$ cat src/rtl/ram_write_merger.sv
// Merges two same-cycle RAM write ports onto one registered single-port RAM write,
// queuing the overflow in a small FIFO and offering an end-of-frame flush handshake.
module ram_write_merger #(
  parameter int ADDR_W = 16,
  parameter int DATA_W = 16,
  parameter int DEPTH  = 8,
  parameter int PTR_W  = 3
) (
  input  logic              iClock,
  input  logic              iReset,
  input  logic              iEnable,
  input  logic              iWrEn1,
  input  logic [ADDR_W-1:0] iWrAddr1,
  input  logic [DATA_W-1:0] iWrData1,
  input  logic              iWrEn2,
  input  logic [ADDR_W-1:0] iWrAddr2,
  input  logic [DATA_W-1:0] iWrData2,
  input  logic              iFlush,
  output logic              oRamEnable,
  output logic [ADDR_W-1:0] oRamAddress,
  output logic [DATA_W-1:0] oRamData,
  output logic [PTR_W:0]    oLevel,
  output logic              oOverflow,
  output logic              oFlushDone
);

  typedef struct packed {
    logic [ADDR_W-1:0] addr;
    logic [DATA_W-1:0] data;
  } entry_t;

  typedef enum logic [1:0] {RUN, DRAIN, DONE} state_t;

  localparam logic [PTR_W:0] FULL = (PTR_W+1)'(DEPTH);

  entry_t           mem [DEPTH];
  logic [PTR_W-1:0] rd_ptr, wr_ptr;
  logic [PTR_W:0]   count, count_next, occ_a, occ_b;
  state_t           state, state_next;
  entry_t           port1, port2, head, slot, push_a, push_b;
  logic             pop, slot_valid, push_a_valid, push_b_valid;
  logic             accept_a, accept_b, drop;

  assign port1 = {iWrAddr1, iWrData1};
  assign port2 = {iWrAddr2, iWrData2};
  assign head  = mem[rd_ptr];

  // Slot goes to the oldest source (head, port 1, port 2); the rest queue in that order.
  always_comb begin
    // NOTE: every combinational output gets a default first so no path can infer a latch.
    pop          = (count != '0);
    slot_valid   = 1'b1;
    slot         = head;
    push_a_valid = 1'b0;
    push_a       = port2;
    push_b_valid = 1'b0;
    push_b       = port2;
    if (pop) begin
      if (iWrEn1) begin
        push_a_valid = 1'b1;
        push_a       = port1;
        push_b_valid = iWrEn2;
      end else begin
        push_a_valid = iWrEn2;
      end
    end else if (iWrEn1) begin
      slot         = port1;
      push_a_valid = iWrEn2;
    end else begin
      slot       = port2;
      slot_valid = iWrEn2;
    end

    occ_a      = count - {{PTR_W{1'b0}}, pop};
    accept_a   = push_a_valid && (occ_a < FULL);
    occ_b      = occ_a + {{PTR_W{1'b0}}, accept_a};
    accept_b   = push_b_valid && (occ_b < FULL);
    drop       = (push_a_valid && !accept_a) || (push_b_valid && !accept_b);
    count_next = occ_b + {{PTR_W{1'b0}}, accept_b};
  end

  always_comb begin
    state_next = state;
    case (state)
      RUN:     if (iFlush) state_next = DRAIN;
      DRAIN:   if (count_next == '0 && !iWrEn1 && !iWrEn2) state_next = DONE;
      DONE:    state_next = RUN;
      default: state_next = RUN;
    endcase
  end

  always_ff @(posedge iClock) begin
    // NOTE: sequential state uses non-blocking assignments so every register samples pre-edge values.
    if (iReset) begin
      state     <= RUN;
      count     <= '0;
      rd_ptr    <= '0;
      wr_ptr    <= '0;
      oOverflow <= 1'b0;
    end else if (iEnable) begin
      state  <= state_next;
      count  <= count_next;
      rd_ptr <= rd_ptr + PTR_W'(pop);
      wr_ptr <= wr_ptr + PTR_W'(accept_a) + PTR_W'(accept_b);
      if (drop) oOverflow <= 1'b1;
    end
  end

  // NOTE: FIFO storage has no reset; occupancy and pointers alone decide what is valid.
  always_ff @(posedge iClock) begin
    if (iEnable && !iReset) begin
      if (accept_a) mem[wr_ptr] <= push_a;
      if (accept_b) mem[wr_ptr + PTR_W'(1)] <= push_b;
    end
  end

  // Address and data only move on a real write so the RAM bus stays quiet when idle.
  always_ff @(posedge iClock) begin
    if (iReset) begin
      oRamEnable  <= 1'b0;
      oRamAddress <= '0;
      oRamData    <= '0;
    end else if (!iEnable) begin
      oRamEnable <= 1'b0;
    end else begin
      oRamEnable <= slot_valid;
      if (slot_valid) begin
        oRamAddress <= slot.addr;
        oRamData    <= slot.data;
      end
    end
  end

  assign oLevel     = count;
  assign oFlushDone = (state == DONE);

endmodule

$ cat config.mk
export PLATFORM = asap7
export DESIGN_NAME = ram_write_merger
export DESIGN_NICKNAME = d
export VERILOG_FILES = /design/src/rtl/ram_write_merger.sv
export SDC_FILE = /design/constraint.sdc
export NUM_CORES = 1
export LEC_CHECK = 0
export CORE_MARGIN = 2.5
export CORE_UTILIZATION = 41
export CORNER = BC
export CTS_BUF_LIST = BUFx8_ASAP7_75t_R
export DETAILED_ROUTE_END_ITERATION = 12
export DONT_BUFFER_PORTS = 1
export PLACE_DENSITY = 0.69
export SLEW_MARGIN = 20
export SYNTH_ARGS = -nofsm -noshare
export SYNTH_HDL_FRONTEND = slang
export SYNTH_SLANG_ARGS = --single-unit
export TNS_END_PERCENT = 5
$ cat constraint.sdc
# times in ps, capacitances in fF
create_clock -name iClock -period 296 [get_ports iClock]
set_clock_uncertainty 5 [all_clocks]
set_input_delay 14.8 -clock iClock [delete_from_list [all_inputs] [get_ports iClock]]
set_output_delay 14.8 -clock iClock [all_outputs]
set_load 0.5 [all_outputs]
-- Word level (Yosys, flattened, before mapping)
Memories as Yosys holds them, arrays and structs flattened. A register that Yosys moved wholly into a read port is not among the register bits.
Cells that the tools add are included.
- $add $sub $neg: 7
- multiply operators: 0
- div/mod/pow operators: 0
- order comparisons: 2
- eq/ne operators: 4
- shift-type cells: 0
- multiplexer cells: 19
- bitwise logic cells: 1
- reductions and logical operators: 20
- operators with widths (kind ; count):
    two-way mux 32 bit ; 3
    two-way mux 1 bit ; 11
    adder 3 x 1 -> 3 bit ; 3
    adder 4 x 1 -> 4 bit ; 2
    < comparator 4 bit, second input constant ; 2
    logical AND 1 bit ; 7
    two-way mux 3 bit ; 2
    logical NOT 1 bit ; 5
    logical NOT 4 bit ; 1
    two-way mux 2 bit ; 2
    inequality test 2 bit, second input constant ; 2
    case mux 2 bit (2 select lines) ; 1
    AND reduction 2 bit ; 2
    nonzero test 4 bit ; 1
    subtractor 4 x 1 -> 4 bit ; 1
    adder 3 x 1 -> 3 bit, second input constant ; 1
    AND reduction 3 bit ; 1
    == test 2 x 1 -> 1 bit, second input constant ; 1
    == test 2 bit, second input constant ; 1
    logical NOT 2 bit ; 1
    OR reduction 2 bit ; 1
    logical OR 1 bit ; 1
    inverter 1 bit ; 1
- bits in registers: 46
- latch bits: 0
- memory bits (writable): 256
- bits in read-only memories: 0
- input bits: 70
- output and inout port bits: 39
- memories: 1
- memory list (name ; words ; width ; rd ports ; clocked after Yosys merged registers in ; write ports ; RTL line ; source):
    mem ; 8 ; 32 ; 1 ; 1 ; 2 ; 36 ; entry_t mem [DEPTH];

-- Longest topological paths before layout
Gate-level depths: netlist (run 1).
- word-level depth: 13
- gate-level depth with buffers: 10
- gate-level depth less buffers: 8

-- Worst setup path before layout (run 1)
No wires, ideal clock.
- path kind: register to register
- start: register count[0], in the netlist oLevel[0]
- end: register wr_ptr[2]
- setup time: 15.0 ps
- arrival: 250.4 ps
- data required time: 276.0 ps
- path slack: 25.5 ps
- stages on the path, launching flop included: 11
- path buffers: 2
- path through: DFFHQNx1 > BUFx2 > AND3x1 > OA21x2 > AND2x2 > BUFx2 > FAx1 > INVx1 > AND3x1 > XNOR2x2 > AND2x2
- cells in the longest elaborated chain, start to end: 8
- elaborated cells on any way between the ends: 11
- ends and longest elaborated chain (element ; RTL line ; source):
    from (decl) ; 38 ; logic [PTR_W:0] count, count_next, occ_a, occ_b;
    from (signal assigned) ; 102 ; count <= count_next;
    nonzero test 4 bit ; 51 ; pop = (count != '0);
    subtractor 4 x 1 -> 4 bit ; 74 ; occ_a = count - {{PTR_W{1'b0}}, pop};
    < comparator 4 bit ; 75 ; accept_a = push_a_valid && (occ_a < FULL);
    logical AND 1 bit ; 75 ;
    adder 4 x 1 -> 4 bit ; 76 ; occ_b = occ_a + {{PTR_W{1'b0}}, accept_a};
    < comparator 4 bit ; 77 ; accept_b = push_b_valid && (occ_b < FULL);
    logical AND 1 bit ; 77 ;
    adder 3 x 1 -> 3 bit (*) ; 104 ; wr_ptr <= wr_ptr + PTR_W'(accept_a) + PTR_W'(accept_b);
    to (signal assigned) ; 104 ;
    to (decl) ; 37 ; logic [PTR_W-1:0] rd_ptr, wr_ptr;
Mark *: on every way between the ends. The rest lies on a longest branch, timed or not.
A chain may end at the register's enable or synchronous reset.

==> metrics, run 1 <==
area grow syn2layout 11.29%; chip width 29.33 um; largest net degree at the start of global routing 81; routed wire length 7.306 mm; drt first pass iters 5; register bit total from synthesis 305; crit path max-delay cell type DFFHQNx1; Worst-Skew Late Latency 65 ps; Total Neg Setup Slack 0 ps; Cell Rows 89; die area 860.4 um^2; Synth warnings 1; Final period util 93.29%; mapped cell area 242.7 um^2; outcome finished clean; WS Path Type reg -> reg; Distinct cells, synth 38; minimum clock period after layout 276.1 ps; drt via density 8.576; total power 4.801 mW; CTS clk-pin slew, worst paths 11 ps; CP max stage delay 55 ps; Hold WS 4.155 ps; DIE HEIGHT 29.33 um; Worst Setup SP oLevel[0]$_SDFFE_PP0P_; CP startpoint kind flip-flop; Hold/Removal Path Class in -> reg; Fmax 3.622 GHz; fraction of layout cells with a size suffix above 1 29.82%; Longest Clk Path Bufs 3; most common cell after layout, fill and taps aside INVx1; CORE AREA 582.6 um^2; max cap viols 0; DR vias 20.42k; Top FF cell, synth DFFHQNx1; GPL Wtd Cong 0.5649; final core area utilization 46.37%; commonest non-fill, non-tap cells in the layout INVx1, DFFHQNx1, BUFx2; antenna cells 0; syn_nets 2,054; Tot GR Track Use 9.753%; final setup fails 0; Worst Tran Pin Value 131.4 ps; RSZ-0062 raised after global routing false; Initial Util 41.66%; Worst slew margin 58.93%; htree depth 2; Final ANT Viol Nets 0; crit-path max FO 32; total I/O pin count 109; Worst EP required 351 ps; Peak supply drop 4963 uV; Crit path arrival time 331 ps; CTS root buf BUFx8; post-DP HPWL 4.283 mm; power per cell area 17,770 mW/mm^2; final worst slack 19.88 ps; Post-Syn Instances 1,983; TritonCTS clock tree done; fin nets 2,251; Static Leak 170.5 nW; Buf/Inv on CP 2; drt initial violations 765; Setup crit end kind flip-flop; Residual DRC 0; CTS Sinks 305; endpoints failing hold 0; vias in the first global route 18.07k; first-pass GRT wire length 10.52 mm; fin. max-slew vios 0; post-synthesis sequential area ratio 36.64%; worst flop-to-flop path startpoint oLevel[0]$_SDFFE_PP0P_; ys async rst share 0%; syn avg cell area 0.1224 um^2; CP top delay family simple AND/OR/NAND/NOR gates; overflow left after global routing 0; Hold Path Origin iWrData1[0]; wire per inst 3.068 um; Critical Path, Cell by Cell NAND3x2, AO21x1, OR4x1, BUFx3, NOR2x1, AO221x1, BUFx2; Inserted Clock Buffers 37; PortBufs 0; dpl ws 36.38 ps
==> worst reg2reg max path, stage by stage (launching register included) <==
cell	delay, ps
DFFHQNx1	55
NAND3x2	27
AO21x1	35
OR4x1	23
BUFx3	52
NOR2x1	36
AO221x1	25
BUFx2	14
==> layer usage <==
metal	share of wire [%]	routed length, um	global-route usage, %	vias to the layer above
M2	33	2396	22.48	10750
M4	18	1300	3.378	211
M6	0	0	0	0
M1	-	-	-	7401
M3	46	3385	19.43	2061
M5	3.1	223	2.011	0
M7	0	0	0	-
==> cell usage after synthesis (2+ instances only) <==
| master | number | share of area, % |
|---|---|---|
| DFFHQNx1 | 305 | 37 |
| INVx1 | 305 | 5.5 |
| AO21x1 | 214 | 7.7 |
| BUFx2 | 136 | 4.1 |
| NOR2x1 | 135 | 4.9 |
| AO221x1 | 129 | 7.7 |
| OA211x2 | 116 | 5.6 |
| NAND2x1 | 105 | 3.8 |
| OR3x1 | 96 | 3.5 |
| AO32x1 | 82 | 3.9 |
| AO22x1 | 79 | 4.3 |
| AND2x2 | 58 | 2.1 |
| OA21x2 | 41 | 1.7 |
| OR2x2 | 41 | 1.5 |
| OAI21x1 | 35 | 1.7 |
| BUFx3 | 32 | 1.2 |
| AOI211x1 | 16 | 1.2 |
| AND3x1 | 9 | 0.32 |
| OR4x1 | 8 | 0.34 |
| AND4x1 | 5 | 0.21 |
| BUFx6f | 5 | 0.30 |
| OR5x1 | 4 | 0.19 |
| AND2x4 | 3 | 0.18 |
| AND5x1 | 3 | 0.14 |
| NOR3x1 | 3 | 0.20 |
| AND4x2 | 2 | 0.096 |
| AND5x2 | 2 | 0.24 |
| AOI221x1 | 2 | 0.17 |
| NAND3x1 | 2 | 0.13 |
| XOR2x2 | 2 | 0.13 |
==> power breakdown <==
part / switching [mW] / internal, mW / leakage, nW / total (mW)
logic: 0.585 / 0.667 / 113 / 1.25
clock network: 0.587 / 0.755 / 7.75 / 1.34
registers: 0.156 / 2.05 / 49.5 / 2.21
total: 1.33 / 3.47 / 171 / 4.80
==> flip-flops by register name (all words and copies together) (netlist names), named ones only <==
register,cells
oRamData,16
mem,256
state,2
wr_ptr,3
oOverflow,1
oLevel,4
oRamEnable,1
oRamAddress,16
rd_ptr,3
==> layout make-up <==
| cell class | count | area, um^2 |
|---|---|---|
| Sequential cell | 305 | 88.97 |
| Clock buffer | 49 | 8.573 |
| Timing Repair Buffer | 331 | 26.39 |
| Clock inverter | 13 | 0.6415 |
| Fill cell | 2892 | 312.5 |
| Tap cell | 178 | 5.190 |
| Inverter | 307 | 13.49 |
| Multi-Input combinational cell | 1198 | 126.9 |
==> worst paths after layout <==
kind                              end  slack, ps  cells after the start
min reg2reg  oRamData[5]$_SDFFE_PP0P_         40                      2
max reg2reg      mem[6][31]$_DFFE_PP_         20                      7
min          oRamData[0]$_SDFFE_PP0P_          4                      4
max              mem[6][31]$_DFFE_PP_         20                      7
==> what timing repair did <==
item	CTS	global route
setup buffers	0	0
endpoints found under the hold margin	304	0
gates resized for setup	0	0
hold buffers	256	0
==> cell families after synthesis <==
kind of cell    Yosys count  synth area share, %
simple gates            479                17.97
compound gates          715                34.02
flops                   305                36.64
buf+inv                 480                11.09
fa+ha+maj                 1              0.08409
xor+xnor                  3               0.1982
==> per-stage QoR <==
step	cell area, um^2	instances
after floorplan	242.7	1983
after global placement	242.3	2063
after detailed placement	242.3	2063
after CTS	270.2	2381
after global routing	270.2	2381
final	270.2	2381
No activity file was read; power rests on OpenSTA's default activity.
==> run 2: changes to the inputs <==
Clock period 296 ps to 310 ps, I/O delays scaled along.
==> run 2 against run 1 <==
Global-route usage decreased by 0.17 points; first-iteration DRC count fell by 12%; non-clock buffer count shrank 28; die area did not move; critical path depth unchanged; clock power fell by 4%; critical endpoint is now mem[6][14]$_DFFE_PP_; highest routed layer is now M6.
==> metrics, run 2 (synthesized netlist as in run 1, its figures left out) <==
commonest non-fill, non-tap cells in the layout INVx1, DFFHQNx1, BUFx2; vias in the first global route 17.94k (-0.73%); most common cell after layout, fill and taps aside INVx1; CP max stage delay 59 ps (+3 ps); DIE HEIGHT 29.33 um (unchanged); minimum clock period after layout 281.2 ps (+5.090 ps); Placed Instance Area 240.3 um^2 (-0.82%); Placed Instances 2,047 (-0.78%); TritonCTS clock tree done; Final period util 90.71% (-2.6 points); drt initial violations 673 (-12%); antenna cells 0 (unchanged); CTS clk-pin slew, worst paths 13 ps (about the same); CP startpoint kind flip-flop; cell count along the critical path 7 (unchanged); crit-path max FO 32 (unchanged); Worst-Skew Late Latency 64 ps (about the same); final core area utilization 45.89% (-0.47 points); # resized after CTS 0 (unchanged); total I/O pin count 109 (unchanged); GPL Wtd Cong 0.5662 (+0.23%); wire per inst 3.061 um (-0.24%); WS Path Type reg -> reg; Worst EP required 363 ps (+12 ps); Post-Layout Cell Count 2,355 (-1.1%); Static Leak 166.5 nW (-2.3%); RSZ-0062 raised after global routing false; routed wire length 7.209 mm (-1.3%); CTS Sinks 305 (unchanged); Crit path arrival time 334 ps (+4 ps); Final ANT Viol Nets 0 (unchanged); Residual DRC 0 (unchanged); PortBufs 0 (unchanged); drt via density 8.620 (+0.51%); outcome finished clean; fraction of layout cells with a size suffix above 1 28.94% (-0.88 points); Hold Path Cell Cnt 4 (unchanged); Peak supply drop 4127 uV (-17%); Tot GR Track Use 9.585% (-0.17 points); Reg2Reg Depth 7 (unchanged); CTS root buf BUFx8; Initial Util 41.66% (unchanged); Total Neg Setup Slack 0 ps (unchanged); power per cell area 17,130 mW/mm^2 (-3.6%); top flop regs mem x256, oRamAddress x16, oRamData x16; chip width 29.33 um (unchanged); htree depth 2 (unchanged); die area 860.4 um^2 (unchanged); overflow left after global routing 0 (unchanged); Setup crit end kind flip-flop; post-DP HPWL 4.188 mm (-2.2%); area grow syn2layout 10.16%; fin nets 2,224 (-1.2%); dpl ws 45.52 ps (+9.146 ps); Longest Clk Path Bufs 3 (unchanged); Inserted Clock Buffers 38 (+2.7%); max reg flops 256 (unchanged); Buf/Inv on CP 2 (unchanged); Top reg by flops mem; Filler cells 2,881 (-0.38%); final setup fails 0 (unchanged); crit path max-delay cell type DFFHQNx1; endpoints failing hold 0 (unchanged); Hold/Removal Path Class in -> reg; Fmax 3.556 GHz (-1.8%); fin. max-slew vios 0 (unchanged); Worst slew margin 41.18% (-18 points); largest net degree at the start of global routing 81 (unchanged); Worst Tran Pin Value 188.2 ps (+56.80 ps); CORE AREA 582.6 um^2 (unchanged); final worst slack 28.79 ps (+8.910 ps); max cap viols 0 (unchanged); CP top delay family simple AND/OR/NAND/NOR gates; first-pass GRT wire length 10.42 mm (-0.88%); Critical Path, Cell by Cell AND4x2, AND2x2, OR4x1, BUFx3, NOR2x1, AO221x1, BUFx2; cell area after layout 267.4 um^2 (-1.0%); drt first pass iters 5 (unchanged); Cell Rows 89 (unchanged); DR vias 20.30k (-0.58%)
## run 2: changes by cell type in the layout (fill, tap and decap cells not counted)
cell and change:
BUFx2 -12, BUFx3 -6, BUFx6f -10, INVx1 +1, INVx3 +2, INVx4 -1
## run 2: power by group
part,switching (mW),internal [mW]
Combinational,0.555,0.628
Sequential,0.151,1.96
Clock,0.564,0.723
Total,1.27,3.31
## run 2: routing by layer
layer / up-vias / global-route usage (%) / share of wire [%] / wire length [um]
M7: - / 0 / 0 / 0
M6: 0 / 0 / 0.055 / 4
M5: 4 / 2.089 / 3.1 / 225
M4: 205 / 2.852 / 17 / 1193
M3: 1973 / 19.10 / 46 / 3346
M2: 10770 / 22.44 / 34 / 2439
M1: 7348 / - / - / -
## run 2: tightest hold or removal path, delay by kind of cell
kind / cells / cell delay, ps
AOI/OAI and AO/OA: 1 / 20
buffers and inverters: 3 / 46
## run 2: final cells by class
type	count	area, um^2	area share (%)
Timing Repair Buffer	303	23.53	8.800
Clock buffer	49	8.573	3.206
Sequential cell	305	88.97	33.27
Clock inverter	15	0.7436	0.2781
Tap cell	178	5.190	1.941
Multi-Input combinational cell	1198	126.9	47.46
Inverter	307	13.49	5.044
## run 2: timing repair
item / in CTS / in global routing
setup endpoints to repair: 0 / 0
endpoints found under the hold margin: 304 / 0
setup buffers: 0 / 0
hold buffers: 244 / 0
## run 2: path summary, 6_finish.rpt
path                                 start                        to  slack [ps]
hold reg to reg   oRamData[3]$_SDFFE_PP0P_  oRamData[3]$_SDFFE_PP0P_          40
setup reg to reg    oLevel[2]$_SDFFE_PP0P_      mem[6][14]$_DFFE_PP_          29
hold / removal                 iWrAddr2[1]      mem[6][17]$_DFFE_PP_           3
setup / recovery    oLevel[2]$_SDFFE_PP0P_      mem[6][14]$_DFFE_PP_          29
## run 2: through the flow
| step | hold slack (ps) | power (mW) |
|---|---|---|
| 6_report | 3.030 | 4.579 |
| 5_1_grt | 0.02074 | 4.688 |
| 4_1_cts | 0.1046 | 4.564 |
| 3_5_place_dp | 11.15 | 3.198 |
| 3_3_place_gp | 10.37 | 3.190 |
| 2_1_floorplan | 18.20 | 3.093 |
